<file path="config.mk">
export PLATFORM = ihp-sg13g2
export DESIGN_NAME = button_pulser
export DESIGN_NICKNAME = d
export VERILOG_FILES = /design/src/rtl/button_pulser.sv
export SDC_FILE = /design/constraint.sdc
export NUM_CORES = 1
export LEC_CHECK = 0
export BUFFER_PORTS_ARGS = -buffer_cell sg13g2_buf_2
export CAP_MARGIN = 30
export CELL_PAD_IN_SITES_DETAIL_PLACEMENT = 0
export CELL_PAD_IN_SITES_GLOBAL_PLACEMENT = 1
export CORE_ASPECT_RATIO = 1.75
export CORE_MARGIN = 20
export CORE_UTILIZATION = 51
export CTS_CLUSTER_DIAMETER = 150
export DETAILED_ROUTE_END_ITERATION = 8
export PLACE_DENSITY_LB_ADDON = 0.25
export SYNTH_ARGS = -nofsm -noshare
export SYNTH_HDL_FRONTEND = slang
export SYNTH_SLANG_ARGS = --single-unit
</file>
<file path="constraint.sdc">
create_clock -name clk -period 2.4 [get_ports clk]
set_clock_uncertainty 0.15 [all_clocks]
set_input_delay 0.12 -clock clk [delete_from_list [all_inputs] [get_ports clk]]
set_output_delay 0.12 -clock clk [all_outputs]
set_load 0.005 [all_outputs]
</file>
<file path="src/rtl/button_pulser.sv">
// Two-button front end: synchronise and debounce each raw push-button, then turn
// every accepted press into one inc/dec pulse followed by timed auto-repeat.
module button_pulser #(
  parameter int SYNC_STAGES     = 2,
  parameter int DEBOUNCE_CYCLES = 50000,
  parameter int REPEAT_DELAY    = 25000000,
  parameter int REPEAT_PERIOD   = 5000000
) (
  input  logic clk,
  input  logic reset,
  input  logic btn_inc_raw,
  input  logic btn_dec_raw,
  output logic inc,
  output logic dec,
  output logic inc_held,
  output logic dec_held
);

  localparam int DW   = $clog2(DEBOUNCE_CYCLES + 1);
  localparam int RMAX = (REPEAT_DELAY > REPEAT_PERIOD) ? REPEAT_DELAY : REPEAT_PERIOD;
  localparam int RW   = $clog2(RMAX + 1);

  typedef enum logic [2:0] {
    IDLE,
    FIRST,
    WAIT,
    HOLD,
    LOCKOUT
  } state_t;

  logic [1:0] raw;
  logic [1:0] held;
  logic [1:0] pulse;

  assign raw      = {btn_dec_raw, btn_inc_raw};
  assign inc      = pulse[0];
  assign dec      = pulse[1];
  assign inc_held = held[0];
  assign dec_held = held[1];

  // Channel 0 is increment, channel 1 is decrement.
  for (genvar ch = 0; ch < 2; ch++) begin : g_chan
    logic [SYNC_STAGES-1:0] sync;
    logic [DW-1:0]          db_cnt;
    logic                   held_r;
    logic [RW-1:0]          rep_cnt;
    logic                   pulse_r;
    state_t                 state;
    logic                   other_held;

    assign held[ch]   = held_r;
    assign pulse[ch]  = pulse_r;
    assign other_held = held[1-ch];

    always_ff @(posedge clk or posedge reset) begin
      if (reset) begin
        sync   <= '0;
        db_cnt <= '0;
        held_r <= 1'b0;
      end else begin
        // NOTE: non-blocking assignments let every stage capture its neighbour's
        // previous value, so this really is a SYNC_STAGES-deep flop chain.
        sync <= {sync[SYNC_STAGES-2:0], raw[ch]};
        if (sync[SYNC_STAGES-1] == held_r) begin
          db_cnt <= '0;
        end else if (db_cnt == DW'(DEBOUNCE_CYCLES)) begin
          held_r <= ~held_r;
          db_cnt <= '0;
        end else begin
          db_cnt <= db_cnt + 1'b1;
        end
      end
    end

    always_ff @(posedge clk or posedge reset) begin
      if (reset) begin
        state   <= IDLE;
        rep_cnt <= '0;
        pulse_r <= 1'b0;
      end else begin
        pulse_r <= 1'b0;
        if (state != IDLE && state != LOCKOUT && !held_r) begin
          state <= IDLE;
        end else if (state != LOCKOUT && held_r && other_held) begin
          state <= LOCKOUT;
        end else begin
          case (state)
            IDLE: begin
              if (held_r) begin
                state   <= FIRST;
                pulse_r <= 1'b1;
                rep_cnt <= RW'(REPEAT_DELAY);
              end
            end
            FIRST, WAIT: begin
              if (state == FIRST && REPEAT_DELAY == 0) begin
                state <= HOLD;
              end else begin
                state <= WAIT;
                // The counter was loaded on the pulse edge, so reaching 1 marks
                // exactly REPEAT_DELAY (then REPEAT_PERIOD) cycles since that pulse.
                if (rep_cnt == RW'(1)) begin
                  pulse_r <= 1'b1;
                  rep_cnt <= RW'(REPEAT_PERIOD);
                end else begin
                  rep_cnt <= rep_cnt - 1'b1;
                end
              end
            end
            HOLD:    state <= HOLD;
            LOCKOUT: if (!held_r && !other_held) state <= IDLE;
            default: state <= IDLE;
          endcase
        end
      end
    end
  end

endmodule

</file>
<file path="ihp-sg13g2_excerpts/config.mk">
# From ihp-sg13g2/config.mk (excerpt)
# A value set with ?= is a default, which the design's own settings replace.
export DONT_USE_CELLS += \
sg13g2_lgcp_1 \
sg13g2_sighold \
sg13g2_slgcp_1 \
sg13g2_dfrbp_2
export CORE_MARGIN ?= 17.5
export PLACE_DENSITY ?= 0.65
export MIN_ROUTING_LAYER    ?= Metal2
export MAX_ROUTING_LAYER    ?= Metal5
</file>
<file path="ihp-sg13g2_excerpts/tech.lef">
# From ihp-sg13g2/lef/sg13g2_tech.lef (excerpt)
LAYER Metal1
  TYPE ROUTING ;
  DIRECTION HORIZONTAL ;
  PITCH 0.42 ;
  WIDTH 0.16 ;
END Metal1
LAYER Metal2
  TYPE ROUTING ;
  DIRECTION VERTICAL ;
  PITCH 0.48 ;
  WIDTH 0.20 ;
END Metal2
LAYER Metal3
  TYPE ROUTING ;
  DIRECTION HORIZONTAL ;
  PITCH 0.42 ;
  WIDTH 0.20 ;
END Metal3
LAYER Metal4
  TYPE ROUTING ;
  DIRECTION VERTICAL ;
  PITCH 0.48 ;
  WIDTH 0.20 ;
END Metal4
LAYER Metal5
  TYPE ROUTING ;
  DIRECTION HORIZONTAL ;
  PITCH 0.42 ;
  WIDTH 0.20 ;
END Metal5
# From ihp-sg13g2/lef/sg13g2_stdcell.lef (excerpt)
SITE CoreSite
  CLASS CORE ;
  SIZE 0.48 BY 3.78 ;
END CoreSite
</file>
<file path="ihp-sg13g2_excerpts/setRC.tcl">
# From ihp-sg13g2/setRC.tcl (excerpt)
# Resistance in kohm and capacitance in pF, per um of wire. Final timing uses extracted values instead.
set_layer_rc -layer Metal2 -resistance 2.53519E-03 -capacitance 1.69121E-04
set_layer_rc -layer Metal3 -resistance 1.54329E-03 -capacitance 1.82832E-04
set_layer_rc -layer Metal4 -resistance 6.31424E-04 -capacitance 1.66454E-04
set_layer_rc -layer Metal5 -resistance 6.84051E-04 -capacitance 8.57431E-05
set_wire_rc -signal -resistance 2.07259E-03 -capacitance 1.73072E-04
set_wire_rc -clock -resistance 2.48603E-03 -capacitance 1.44812E-04
</file>
<file path="ihp-sg13g2_excerpts/cells.lib">
/* An excerpt, not the whole library; the values are those that the flow read. It holds, for a
   selection of cell families, the type with the most total area after synthesis of the first run.
   It also covers part of the worst setup path after layout of the first run. Delay tables are given
   for some arcs of that path. Everything else is left out. */
/* ihp-sg13g2/lib/sg13g2_stdcell_typ_1p20V_25C.lib */
library (sg13g2_stdcell_typ_1p20V_25C) {
  delay_model : table_lookup;
  capacitive_load_unit (1,pf);
  leakage_power_unit : "1pW";
  time_unit : "1ns";
  voltage_unit : "1V";
  nom_temperature : 25;
  nom_voltage : 1.2;
  operating_conditions (sg13g2_stdcell_typ_1p20V_25C) {
    process : 1;
    temperature : 25;
    voltage : 1.2;
  }
  lu_table_template (TIMING_DELAY_7x7ds1) {
    variable_1 : input_net_transition;
    variable_2 : total_output_net_capacitance;
  }
  cell (sg13g2_dfrbpq_1) {
    area : 48.9888;
    cell_leakage_power : 510.516;
    pin (Q) {
      direction : "output";
      function : "IQ";
      max_capacitance : 0.3;
    }
    pin (CLK) {
      direction : "input";
      capacitance : 0.00276968;
      rise_capacitance : 0.00296935;
      fall_capacitance : 0.00253673;
    }
    pin (D) {
      direction : "input";
      capacitance : 0.00141962;
      rise_capacitance : 0.00140953;
      fall_capacitance : 0.00142972;
    }
    pin (RESET_B) {
      direction : "input";
      capacitance : 0.00508666;
      rise_capacitance : 0.00509659;
      fall_capacitance : 0.00507838;
    }
    ff (IQ,IQN) {
      clear : "RESET_B'";
      clocked_on : "CLK";
      next_state : "D";
    }
  }
  cell (sg13g2_nand2_1) {
    area : 7.2576;
    cell_leakage_power : 81.2456;
    pin (Y) {
      direction : "output";
      function : "!(A*B)";
      max_capacitance : 0.3;
    }
    pin (A) {
      direction : "input";
      capacitance : 0.00288593;
      rise_capacitance : 0.00292764;
      fall_capacitance : 0.00284422;
    }
    pin (B) {
      direction : "input";
      capacitance : 0.00297812;
      rise_capacitance : 0.00309603;
      fall_capacitance : 0.0028602;
    }
  }
  cell (sg13g2_nand3_1) {
    area : 9.072;
    pin (Y) {
      direction : "output";
      function : "!(A*B*C)";
      max_capacitance : 0.3;
      timing () {
        related_pin : "B";
        timing_sense : negative_unate;
        timing_type : combinational;
        cell_fall (TIMING_DELAY_7x7ds1) {
          index_1 ("0.0186, 0.0966, 0.174, 0.3294, 0.6408, 1.263, 2.5074");
          index_2 ("0.001, 0.0234, 0.039, 0.0648, 0.108, 0.18, 0.3");
          values ( \
            "0.0533148, 0.188643, 0.281644, 0.435409, 0.692412, 1.12095, 1.83511", \
            "0.0793009, 0.223065, 0.316535, 0.470481, 0.727995, 1.15692, 1.87092", \
            "0.0964369, 0.254611, 0.349713, 0.504202, 0.761771, 1.19054, 1.9057", \
            "0.119542, 0.308527, 0.411013, 0.569884, 0.82877, 1.25777, 1.97299", \
            "0.151558, 0.395689, 0.514605, 0.689952, 0.960926, 1.39386, 2.10871", \
            "0.19783, 0.52577, 0.675432, 0.886294, 1.19177, 1.65365, 2.38264", \
            "0.268195, 0.709684, 0.911292, 1.18024, 1.55747, 2.09096, 2.88425" \
          );
        }
      }
    }
    pin (A) {
      direction : "input";
      capacitance : 0.00287977;
      rise_capacitance : 0.00291574;
      fall_capacitance : 0.0028438;
    }
    pin (B) {
      direction : "input";
      capacitance : 0.00300949;
      rise_capacitance : 0.00311491;
      fall_capacitance : 0.00290407;
    }
    pin (C) {
      direction : "input";
      capacitance : 0.00297917;
      rise_capacitance : 0.00310025;
      fall_capacitance : 0.00285809;
    }
  }
  cell (sg13g2_nor2_1) {
    area : 7.2576;
    cell_leakage_power : 82.9235;
    pin (Y) {
      direction : "output";
      function : "!(A+B)";
      max_capacitance : 0.3;
    }
    pin (A) {
      direction : "input";
      capacitance : 0.00304068;
      rise_capacitance : 0.00301218;
      fall_capacitance : 0.00306918;
    }
    pin (B) {
      direction : "input";
      capacitance : 0.00291906;
      rise_capacitance : 0.00299277;
      fall_capacitance : 0.00284534;
    }
  }
  cell (sg13g2_nor4_1) {
    area : 10.8864;
    pin (Y) {
      direction : "output";
      function : "!(A+B+C+D)";
      max_capacitance : 0.3;
      timing () {
        related_pin : "A";
        timing_sense : negative_unate;
        timing_type : combinational;
        cell_rise (TIMING_DELAY_7x7ds1) {
          index_1 ("0.0186, 0.0966, 0.174, 0.3294, 0.6408, 1.263, 2.5074");
          index_2 ("0.001, 0.0234, 0.039, 0.0648, 0.108, 0.18, 0.3");
          values ( \
            "0.11587, 0.382602, 0.56597, 0.868755, 1.37557, 2.22015, 3.62772", \
            "0.141161, 0.408673, 0.592505, 0.895954, 1.40331, 2.24826, 3.6561", \
            "0.158012, 0.427982, 0.612178, 0.915749, 1.42368, 2.26837, 3.67606", \
            "0.18102, 0.462158, 0.646941, 0.950795, 1.46273, 2.30383, 3.71338", \
            "0.208862, 0.519243, 0.710474, 1.01744, 1.52613, 2.37165, 3.78028", \
            "0.236476, 0.607658, 0.814623, 1.13724, 1.65633, 2.50466, 3.91235", \
            "0.267911, 0.735866, 0.97832, 1.33281, 1.88841, 2.76148, 4.1777" \
          );
        }
      }
    }
    pin (A) {
      direction : "input";
      capacitance : 0.00298675;
      rise_capacitance : 0.0029524;
      fall_capacitance : 0.00302109;
    }
    pin (B) {
      direction : "input";
      capacitance : 0.003003;
      rise_capacitance : 0.00299387;
      fall_capacitance : 0.00301212;
    }
    pin (C) {
      direction : "input";
      capacitance : 0.00297233;
      rise_capacitance : 0.00298617;
      fall_capacitance : 0.00295848;
    }
    pin (D) {
      direction : "input";
      capacitance : 0.00283259;
      rise_capacitance : 0.00292446;
      fall_capacitance : 0.00274073;
    }
  }
  cell (sg13g2_o21ai_1) {
    area : 9.072;
    cell_leakage_power : 126.64;
    pin (Y) {
      direction : "output";
      function : "!((A1+A2)*B1)";
      max_capacitance : 0.3;
    }
    pin (A1) {
      direction : "input";
      capacitance : 0.00337155;
      rise_capacitance : 0.00346418;
      fall_capacitance : 0.00327892;
    }
    pin (A2) {
      direction : "input";
      capacitance : 0.0033406;
      rise_capacitance : 0.00352754;
      fall_capacitance : 0.00315366;
    }
    pin (B1) {
      direction : "input";
      capacitance : 0.00320963;
      rise_capacitance : 0.00329962;
      fall_capacitance : 0.00311964;
    }
  }
  cell (sg13g2_xnor2_1) {
    area : 14.5152;
    cell_leakage_power : 194.767;
    pin (Y) {
      direction : "output";
      function : "!(A^B)";
      max_capacitance : 0.3;
    }
    pin (A) {
      direction : "input";
      capacitance : 0.00562179;
      rise_capacitance : 0.00565498;
      fall_capacitance : 0.0055886;
    }
    pin (B) {
      direction : "input";
      capacitance : 0.00508831;
      rise_capacitance : 0.00510961;
      fall_capacitance : 0.00506701;
    }
  }
}
</file>
* The excerpt's cells in the synthesized netlist of the first run *
cells by type
  library cell                   number  total area (um^2)
  dfrbpq_1                       96      4702.9
  xnor2_1                        34      493.5
  nor2_1                         64      464.5
  nand2_1                        49      355.6
  o21ai_1                        28      254.0
  nor4_1                         20      217.7
  nand3_1                        22      199.6
  types not in the excerpt (21)  199     2144.5
  total                          512     8832.3

* Slew, load and delay along the final worst setup path of the first run *
With extracted wires. A load is pins plus wire; the timer also models wire resistance, so a delay can differ from the table's value at that load.

launch
  kind = register to register
  clock arrival at the launching flip-flop = 0.2925 ns

arcs
  library cell  timing arc  edges       wire delay to the input (ns)  slew at the input (ns)  fanout  load capacitance (pF)  arc delay (ns)
  dfrbpq_1      CLK->Q      rise->fall  0.0000                        0.0281                  6       0.0256                 0.2185
  nor2_1        A->Y        fall->rise  0.0002                        0.0842                  3       0.0135                 0.1382
  nand3_1       B->Y        rise->fall  0.0001                        0.1304                  5       0.0197                 0.2116
  buf_1         A->X        fall->fall  0.0003                        0.1936                  6       0.0244                 0.1695
  buf_1         A->X        fall->fall  0.0004                        0.0835                  8       0.0310                 0.1532
  nor4_1        A->Y        fall->rise  0.0003                        0.1019                  2       0.0113                 0.2650
  xnor2_1       B->Y        rise->rise  0.0001                        0.2563                  1       0.0038                 0.1464
  nand2_1       B->Y        rise->fall  0.0000                        0.0996                  1       0.0020                 0.0649

at the end point
  data arrival time = 1.6613 ns
  required time = 2.4164 ns
  slack = 0.7551 ns

==> results of run 1 <==
==> power groups by stage <==
stage	sequential, mW	clock, mW	combinational [mW]
floorplan	2.20	0	0.0411
global placement	2.20	0	0.0408
detailed placement	2.20	0	0.0420
CTS	2.18	1.49	0.0442
global route	2.18	1.55	0.0484
finish	2.18	1.46	0.0428
==> stage by stage <==
step	util	setup WS, ns
after floorplan	-	0.2672
after global placement	0.5220	0.7628
after detailed placement	0.5220	0.7713
after CTS	0.5685	0.7762
after global routing	0.5685	0.6180
final	0.5685	0.7551
==> routing by layer <==
metal	vias to the layer above	part of all wire	routed length, um	track usage
Metal5	-	0	0	0
Metal4	0	0.0062	77	0
Metal3	25	0.37	4662	0.08443
Metal2	1527	0.62	7696	0.1751
Metal1	1861	-	-	-
==> state kept, by name, summed over array words and instances, names as in the netlist <==
name and count:
inc 1, g_chan.rep_cnt 50, g_chan.db_cnt 32, g_chan.state 6
inc_held 1, dec_held 1, g_chan.sync 4, dec 1
==> cell type report <==
| class | count | area share |
|---|---|---|
| clock buffer | 17 | 0.07837 |
| inverter | 32 | 0.01822 |
| multi-input combinational | 357 | 0.3793 |
| sequential | 96 | 0.4918 |
| timing repair buffer | 38 | 0.03226 |
==> kinds of logic (layout without fill, tap and decap cells) <==
| kind of cell | Yosys count | count (layout) | share of synthesized area |
|---|---|---|---|
| AO/OA/AOI/OAI | 51 | 51 | 0.05565 |
| XOR/XNOR | 59 | 59 | 0.09696 |
| flip-flops | 96 | 96 | 0.5325 |
| AND/OR/NAND/NOR | 247 | 247 | 0.2580 |
| buffers and inverters | 59 | 87 | 0.05690 |
==> layout by cell type, fill, tap and decap left out <==
cell,synthesis,layout
dfrbpq_1,96,96
nor2_1,64,64
nand2_1,49,49
xnor2_1,34,34
inv_1,32,32
o21ai_1,28,28
buf_1,11,28
xor2_1,25,25
nand3_1,22,22
nor4_1,20,20
nor3_1,19,19
nand4_1,17,17
buf_16,0,16
a21oi_1,13,13
nor2b_1,9,9
or2_1,9,9
nor4_2,8,8
buf_2,7,8
and4_1,7,7
nand2b_1,6,6
or3_1,6,6
and2_1,6,6
a21o_1,6,6
a22oi_1,4,4
nor2_2,3,3
dlygate4sd3_1,0,2
or4_1,1,1
and3_1,1,1
buf_8,6,1
==> final timing paths <==
check                                         to  slack (ns)              start
setup / recovery           g_chan[0].rep_cnt[22]        0.76           dec_held
hold / removal               g_chan[0].db_cnt[9]        0.02              reset
setup reg to reg           g_chan[0].rep_cnt[22]        0.76           dec_held
hold reg to reg                g_chan[0].sync[1]        0.04  g_chan[0].sync[0]
max in group asynchronous  g_chan[1].rep_cnt[18]        1.43              reset
min in group clk               g_chan[0].sync[1]        0.04  g_chan[0].sync[0]
==> flow_summary.json, run 1 <==
{
  "slowest_delay_ns": 0.27,
  "critPathArrivalTime_ns": 1.66,
  "grt_pass1_vias": 3476,
  "hold_viol_final": 0,
  "die-area_um2": 29860,
  "ys_seq_area_frac": 0.5325,
  "tns_ns": 0,
  "setup_viol": 0,
  "status": "complete, but fails checks",
  "slowest_stage": "nor4_1",
  "regArea_um2": 4703,
  "slew_headroom": 0.8524,
  "ant_nets": 0,
  "rsz0062_at_grt": "no",
  "post-dp-hpwl_um": 9358,
  "maxSlewViolCount": 0,
  "ioPinCount": 8,
  "rows": 45,
  "multi_input_area_um2": 3627,
  "netlist_top_cells_count": "dfrbpq_1 (96), nor2_1 (64), nand2_1 (49)",
  "fmax_mhz": 607.9,
  "hold_path_class": "input pin to asynchronous set/reset pin",
  "synth_area_leaders": "dfrbpq_1 (53%), xnor2_1 (5.6%), nor2_1 (5.3%), xor2_1 (4.1%), nand2_1 (4.0%)",
  "grt_max_degree": 17,
  "postPlaceCellArea_um2": 8780,
  "gp_congestion": 0.4683,
  "power_frac_seq": 0.593,
  "drv_fanout": 1,
  "combPwrFrac": 0.012,
  "grt_antenna_before_repair": 0,
  "maxCapViolCount": 0,
  "drtIter0Drc": 213,
  "nNetsFinal": 546,
  "fill_cells": 922,
  "synth_cells": 512,
  "syn_area_per_cell_um2": 17.25,
  "final_cell_area_um2": 9562,
  "yosys.area.top_type": "dfrbpq_1",
  "placed_cells": 521,
  "yosys_warnings": 1,
  "synth-seq-cells": 96,
  "coreArea_um2": 16820,
  "worstMarginPinSlew_ns": 0.3700,
  "fin_crit_sh": 0.6854,
  "power_switching_uw": 499.7,
  "path_delay_family": "simple AND/OR/NAND/NOR gates",
  "viasPerCell": 6.320,
  "cts_buffer_depth": 2,
  "grt_usage": 0.06189,
  "cp-start-kind": "flop",
  "syn_nets": 516,
  "path_class": "flop to flop",
  "synth_cell_type_count": 28,
  "vias": 3413,
  "nWellTaps": 0,
  "cts_setup_buffers": 0,
  "synth_top_area_frac": 0.5325,
  "fp.dieW_um": 139.5,
  "power_leakage_nw": 502.2,
  "path_clk_slew_ns": 0.03,
  "grt-ovfl-total": 0,
  "drc": 0,
  "insertion_delay_ns": 0.30,
  "yosysMostFrequentCell": "dfrbpq_1",
  "power_density_nw_per_um2": 385.4,
  "worstSetupEndpointType": "flop",
  "crit_required_ns": 2.42,
  "drive_gt1_frac": 0.06667,
  "clockPowerShare": 0.396,
  "cts_resized": 0,
  "cp.buffers_inverters": 2,
  "syn_area_um2": 8832,
  "area_delta_synth_final_pct": 8.258,
  "wirelength_um": 12440,
  "power.internal_mw": 3.185,
  "ir_worst_vdd_uv": 4745,
  "swShare": 0.1356,
  "stdcell_count": 540,
  "cts_buffers": 17,
  "violations": "fanout limit",
  "cp_common_cell": "buf_1",
  "cts_tree": "built",
  "synthFlopType": "dfrbpq_1",
  "die_h_um": 214.1,
  "hold_ws_ns": 0.02181,
  "rr_worst_depth": 7,
  "crit_path_max_fanout": 8,
  "firstDrtPassIters": 4,
  "grt_pass1_wl_um": 20850,
  "routedWlPerCell_um": 23.03,
  "power_mw": 3.685,
  "path_cells": "nor2_1 > nand3_1 > buf_1 > buf_1 > nor4_1 > xnor2_1 > nand2_1",
  "cts.sinks": 96,
  "start_util": 0.5251,
  "portBuffers": 7,
  "crit_cells": 7,
  "hold_buffers": 2,
  "antennaDiodeCount": 0,
  "clockRootBuffer": "buf_8",
  "finalCriticalPeriod_ns": 1.645,
  "htree_levels": 4
}
Power figures use the tool's default switching activity.
==> run 2: changes to the inputs <==
clock period = 1.61 ns   (was 2.4 ns; I/O delays follow)
==> run 2 against run 1 <==
Against the previous run:
- the flow still finishes with violations (fanout limit)
- highest routed layer unchanged
- first-iteration DRC count shrank 25%
- critical path depth shrank 2
- die area is the same
==> flow_summary.json, run 2 (synthesized netlist as in run 1, its figures left out) <==
{
  "status": "complete, but fails checks",
  "violations": "fanout limit",
  "slowest_delay_ns": 0.33,
  "grt_max_degree": 17,
  "stdcell_count": 556,
  "cts.sinks": 96,
  "place_ws_ns": 0.08500,
  "firstDrtPassIters": 4,
  "nWellTaps": 0,
  "power.internal_mw": 4.749,
  "crit_path_max_fanout": 6,
  "timing.final.ws_setup_ns": 0.08803,
  "top_regs": "g_chan.rep_cnt: 50 flops, g_chan.db_cnt: 32 flops, g_chan.state: 6 flops",
  "path_class": "flop to flop",
  "drtIter0Drc": 159,
  "rows": 45,
  "critPathArrivalTime_ns": 1.55,
  "final_cell_mix": "dfrbpq_1 (96), nor2_1 (64), nand2_1 (49), buf_1 (41), xnor2_1 (34)",
  "coreArea_um2": 16820,
  "start_util": 0.5251,
  "wl_metal3_um": 4694,
  "path_cells": "nor4_2 > nand4_1 > nor4_1 > xnor2_1 > nand2_1",
  "fmax_mhz": 657.0,
  "htree_levels": 4,
  "post-dp-hpwl_um": 9783,
  "fill_cells": 876,
  "final_common_cell": "dfrbpq_1",
  "path_clk_slew_ns": 0.03,
  "insertion_delay_ns": 0.29,
  "wirelength_um": 12770,
  "slew_headroom": 0.8649,
  "grt_antenna_before_repair": 0,
  "cts_tree": "built",
  "routedWlPerCell_um": 22.97,
  "placed_cells": 535,
  "area_delta_synth_final_pct": 10.05,
  "ioPinCount": 8,
  "grt_pass1_wl_um": 21310,
  "cp-start-kind": "flop",
  "drv_fanout": 1,
  "finalCriticalPeriod_ns": 1.522,
  "power_density_nw_per_um2": 564.4,
  "fin_crit_sh": 0.9453,
  "ant_nets": 0,
  "hold_path_class": "flop to flop",
  "maxCapViolCount": 0,
  "top_register": "g_chan.rep_cnt",
  "cts_buffers": 17,
  "die_h_um": 214.1,
  "drt-metal2-wl_um": 7851,
  "power_leakage_nw": 501.2,
  "regArea_um2": 4703,
  "nNetsFinal": 562,
  "fp.dieW_um": 139.5,
  "slowest_stage": "nor4_1",
  "post-route-util": 0.5779,
  "portBuffers": 7,
  "power_switching_uw": 736.4,
  "power_frac_seq": 0.593,
  "worstMarginPinSlew_ns": 0.3388,
  "worstSetupEndpointType": "flop",
  "die-area_um2": 29860,
  "cts_buffer_depth": 2,
  "drive_gt1_frac": 0.07374,
  "vias": 3496,
  "combPwrFrac": 0.012,
  "ir_worst_vdd_uv": 7399,
  "setup_viol": 0,
  "wl_metal4_um": 225,
  "grt_pass1_vias": 3577,
  "drc": 0,
  "tns_ns": 0,
  "maxSlewViolCount": 0,
  "rsz0062_at_grt": "no",
  "multi_input_area_um2": 3649,
  "grt_usage": 0.06236,
  "power_mw": 5.486,
  "antennaDiodeCount": 0,
  "swShare": 0.1342,
  "gp_congestion": 0.4744,
  "crit_required_ns": 1.64,
  "clockRootBuffer": "buf_8",
  "viasPerCell": 6.288,
  "hold_viol_final": 0,
  "grt-ovfl-total": 0,
  "clockPowerShare": 0.395,
  "largest_register_ffs": 50
}
[run 2: final cells by class]
class                      instances  area share
inverter                          32     0.01811
sequential                        96      0.4839
multi-input combinational        357      0.3754
timing repair buffer              54     0.04555
clock buffer                      17     0.07710
[run 2: metrics by stage]
step	cell area (um^2)	hold slack, ns
4_1_cts	9683	0.04188
6_report	9720	0.04158
3_5_place_dp	8885	0.02177
5_1_grt	9720	0.03869
3_3_place_gp	8885	0.02271
2_1_floorplan	8834	-0.03727
[run 2: power by group through the flow]
stage | Sequential, mW | Clock [mW] | Combinational (mW)
6_report | 3.26 | 2.16 | 0.0661
5_1_grt | 3.25 | 2.28 | 0.0745
4_1_cts | 3.25 | 2.20 | 0.0680
3_5_place_dp | 3.28 | 0 | 0.0635
3_3_place_gp | 3.28 | 0 | 0.0622
2_1_floorplan | 3.28 | 0 | 0.0613
[run 2: timing repair]
action | in CTS | in global routing
hold endpoints to repair | 3 | 0
hold buffers | 3 | 0
resized for setup | 0 | 2
setup buffers | 0 | 1
setup endpoints to repair | 0 | 9
[run 2: final timing paths]
kind,depth (start not counted),startpoint,slack [ns],end
setup / recovery,5,g_chan[0].rep_cnt[7],0.09,g_chan[0].rep_cnt[22]
hold / removal,0,g_chan[0].sync[0],0.04,g_chan[0].sync[1]
setup reg to reg,5,g_chan[0].rep_cnt[7],0.09,g_chan[0].rep_cnt[22]
hold reg to reg,0,g_chan[0].sync[0],0.04,g_chan[0].sync[1]
max in group asynchronous,5,reset,0.57,g_chan[1].sync[0]
min in group asynchronous,3,reset,0.23,g_chan[0].db_cnt[12]
[run 2: critical path, delay by kind of cell, from the launching register on]
| kind | cells | cell delay [ns] |
|---|---|---|
| DFF | 1 | 0.22 |
| and+or+nand+nor | 4 | 0.89 |
| xor gates and xnor gates | 1 | 0.15 |
[run 2: metal layers]
metal   GRT usage  share of wire  up-vias
Metal1          -              -     1893
Metal2     0.1795           0.61     1562
Metal3    0.08278           0.37       41
Metal4          0          0.018        0
Metal5          0              0        -
==> run 3: changes to the inputs <==
clock period = 1.5 ns   (was 1.61 ns; I/O delays follow)
==> run 3 against run 2 <==
Against the previous run:
- sequential power is 7.1% higher
- clock-buffer cell count stayed put
- power is 7.7% higher
- wire length is 2.0% higher
- the flow still finishes with violations (fanout limit)
- global-route usage is 0.092 points higher
- flip-flop and latch count stayed put
- highest routed layer unchanged
==> flow_summary.json, run 3 (synthesized netlist as in run 1, its figures left out) <==
{
  "status": "complete, but fails checks",
  "violations": "fanout limit",
  "fp.dieW_um": 139.5,
  "cts_buffer_depth": 2,
  "hold_viol_final": 0,
  "ir_worst_vdd_uv": 7632,
  "grt-ovfl-total": 0,
  "post-dp-hpwl_um": 9754,
  "power_leakage_nw": 489.2,
  "final_cell_area_um2": 9923,
  "coreArea_um2": 16820,
  "area_delta_synth_final_pct": 12.35,
  "final_common_cell": "dfrbpq_1",
  "final_cell_mix": "dfrbpq_1 (95), nor2_1 (64), buf_1 (54), nand2_1 (48), xnor2_1 (34)",
  "tns_ns": 0,
  "rsz0062_at_grt": "no",
  "grt_max_degree": 17,
  "grt_antenna_before_repair": 0,
  "cts_buffers": 17,
  "setup_viol": 0,
  "ff2ff_setup_slack_ns": 0.09,
  "path_clk_slew_ns": 0.03,
  "fmax_mhz": 707.4,
  "nNetsFinal": 582,
  "drv_fanout": 1,
  "insertion_delay_ns": 0.29,
  "fill_cells": 889,
  "ioPinCount": 8,
  "nWellTaps": 0,
  "maxCapViolCount": 0,
  "grt_usage": 0.06328,
  "grt_pass1_wl_um": 21690,
  "crit_required_ns": 1.51,
  "vias": 3632,
  "timing.final.ws_setup_ns": 0.08635,
  "cts.sinks": 96,
  "drive_gt1_frac": 0.09028,
  "crit_path_max_fanout": 6,
  "start_util": 0.5251,
  "firstDrtPassIters": 4,
  "grt_pass1_vias": 3594,
  "stdcell_count": 576,
  "power_density_nw_per_um2": 595.5,
  "wirelength_um": 13020,
  "cts_tree": "built",
  "worstMarginPinSlew_ns": 0.3117,
  "power_mw": 5.909,
  "cp-start-kind": "flop",
  "hold_path_class": "flop to flop",
  "critPathArrivalTime_ns": 1.43,
  "die-area_um2": 29860,
  "maxSlewViolCount": 0,
  "rows": 45,
  "drtIter0Drc": 165,
  "fin_crit_sh": 0.9424,
  "placed_cells": 553,
  "gp_congestion": 0.4751,
  "place_ws_ns": -0.02852,
  "top_regs": "g_chan.rep_cnt: 50 flops, g_chan.db_cnt: 32 flops, g_chan.state: 6 flops",
  "largest_register_ffs": 50,
  "top_register": "g_chan.rep_cnt",
  "htree_levels": 4,
  "portBuffers": 7,
  "path_class": "flop to flop",
  "post-route-util": 0.5900,
  "finalCriticalPeriod_ns": 1.414,
  "clockRootBuffer": "buf_8",
  "ant_nets": 0,
  "antennaDiodeCount": 0,
  "drc": 0,
  "hold_ws_ns": 0.04251,
  "viasPerCell": 6.306,
  "routedWlPerCell_um": 22.61,
  "postPlaceCellArea_um2": 9048,
  "slew_headroom": 0.8757,
  "worstSetupEndpointType": "flop",
  "die_h_um": 214.1
}
[run 3: changes by cell type in the layout (fill, tap and decap cells not counted)]
cell      delta
dfrbpq_1     -1
nor4_2       +1
buf_2        +2
buf_4        +5
buf_1       +13
and4_1       -1
nand2_1      -1
dfrbpq_2     +1
and4_2       +1
nand2_2      +1
nor4_1       -1
[run 3: layer usage]
metal	global-route usage	routed length, um	vias up
Metal4	0.0003154	270	0
Metal1	-	-	1931
Metal5	0	0	-
Metal3	0.08526	4944	53
Metal2	0.1801	7807	1648
[run 3: final cells by class]
cell class	count	area [um^2]	area share
Clock buffer	17	749.3	0.07552
Sequential cell	96	4705	0.4741
Inverter	32	176.0	0.01774
Multi-Input combinational cell	357	3665	0.3694
Timing Repair Buffer	74	627.8	0.06327
[run 3: what timing repair did]
action                     4_1_cts  5_1_grt
pin swaps                        1        3
resized for setup                0        6
setup buffers                    1        2
hold endpoints to repair         4        0
setup endpoints to repair        2       23
hold buffers                     3        0
[run 3: final timing paths]
kind,startpoint,to,depth (start not counted)
max,g_chan[1].rep_cnt[11],g_chan[1].rep_cnt[8],6
min,g_chan[1].sync[0],g_chan[1].sync[1],0
max reg2reg,g_chan[1].rep_cnt[11],g_chan[1].rep_cnt[8],6
min reg2reg,g_chan[1].sync[0],g_chan[1].sync[1],0
max in group asynchronous,reset,g_chan[0].rep_cnt[18],5
min in group asynchronous,reset,g_chan[0].rep_cnt[9],3
[run 3: where the power goes]
part | switching (mW) | total (mW) | internal [mW]
Clock | 0.744 | 2.34 | 1.59
Combinational | 0.0545 | 0.0815 | 0.0269
Sequential | 0.00879 | 3.49 | 3.48
[run 3: worst max-delay path, stage by stage, from the launching register on]
cell and delay, ns:
dfrbpq_1 0.20, nor3_1 0.21, and4_2 0.28, and4_1 0.16
buf_1 0.11, o21ai_1 0.08, a22oi_1 0.09
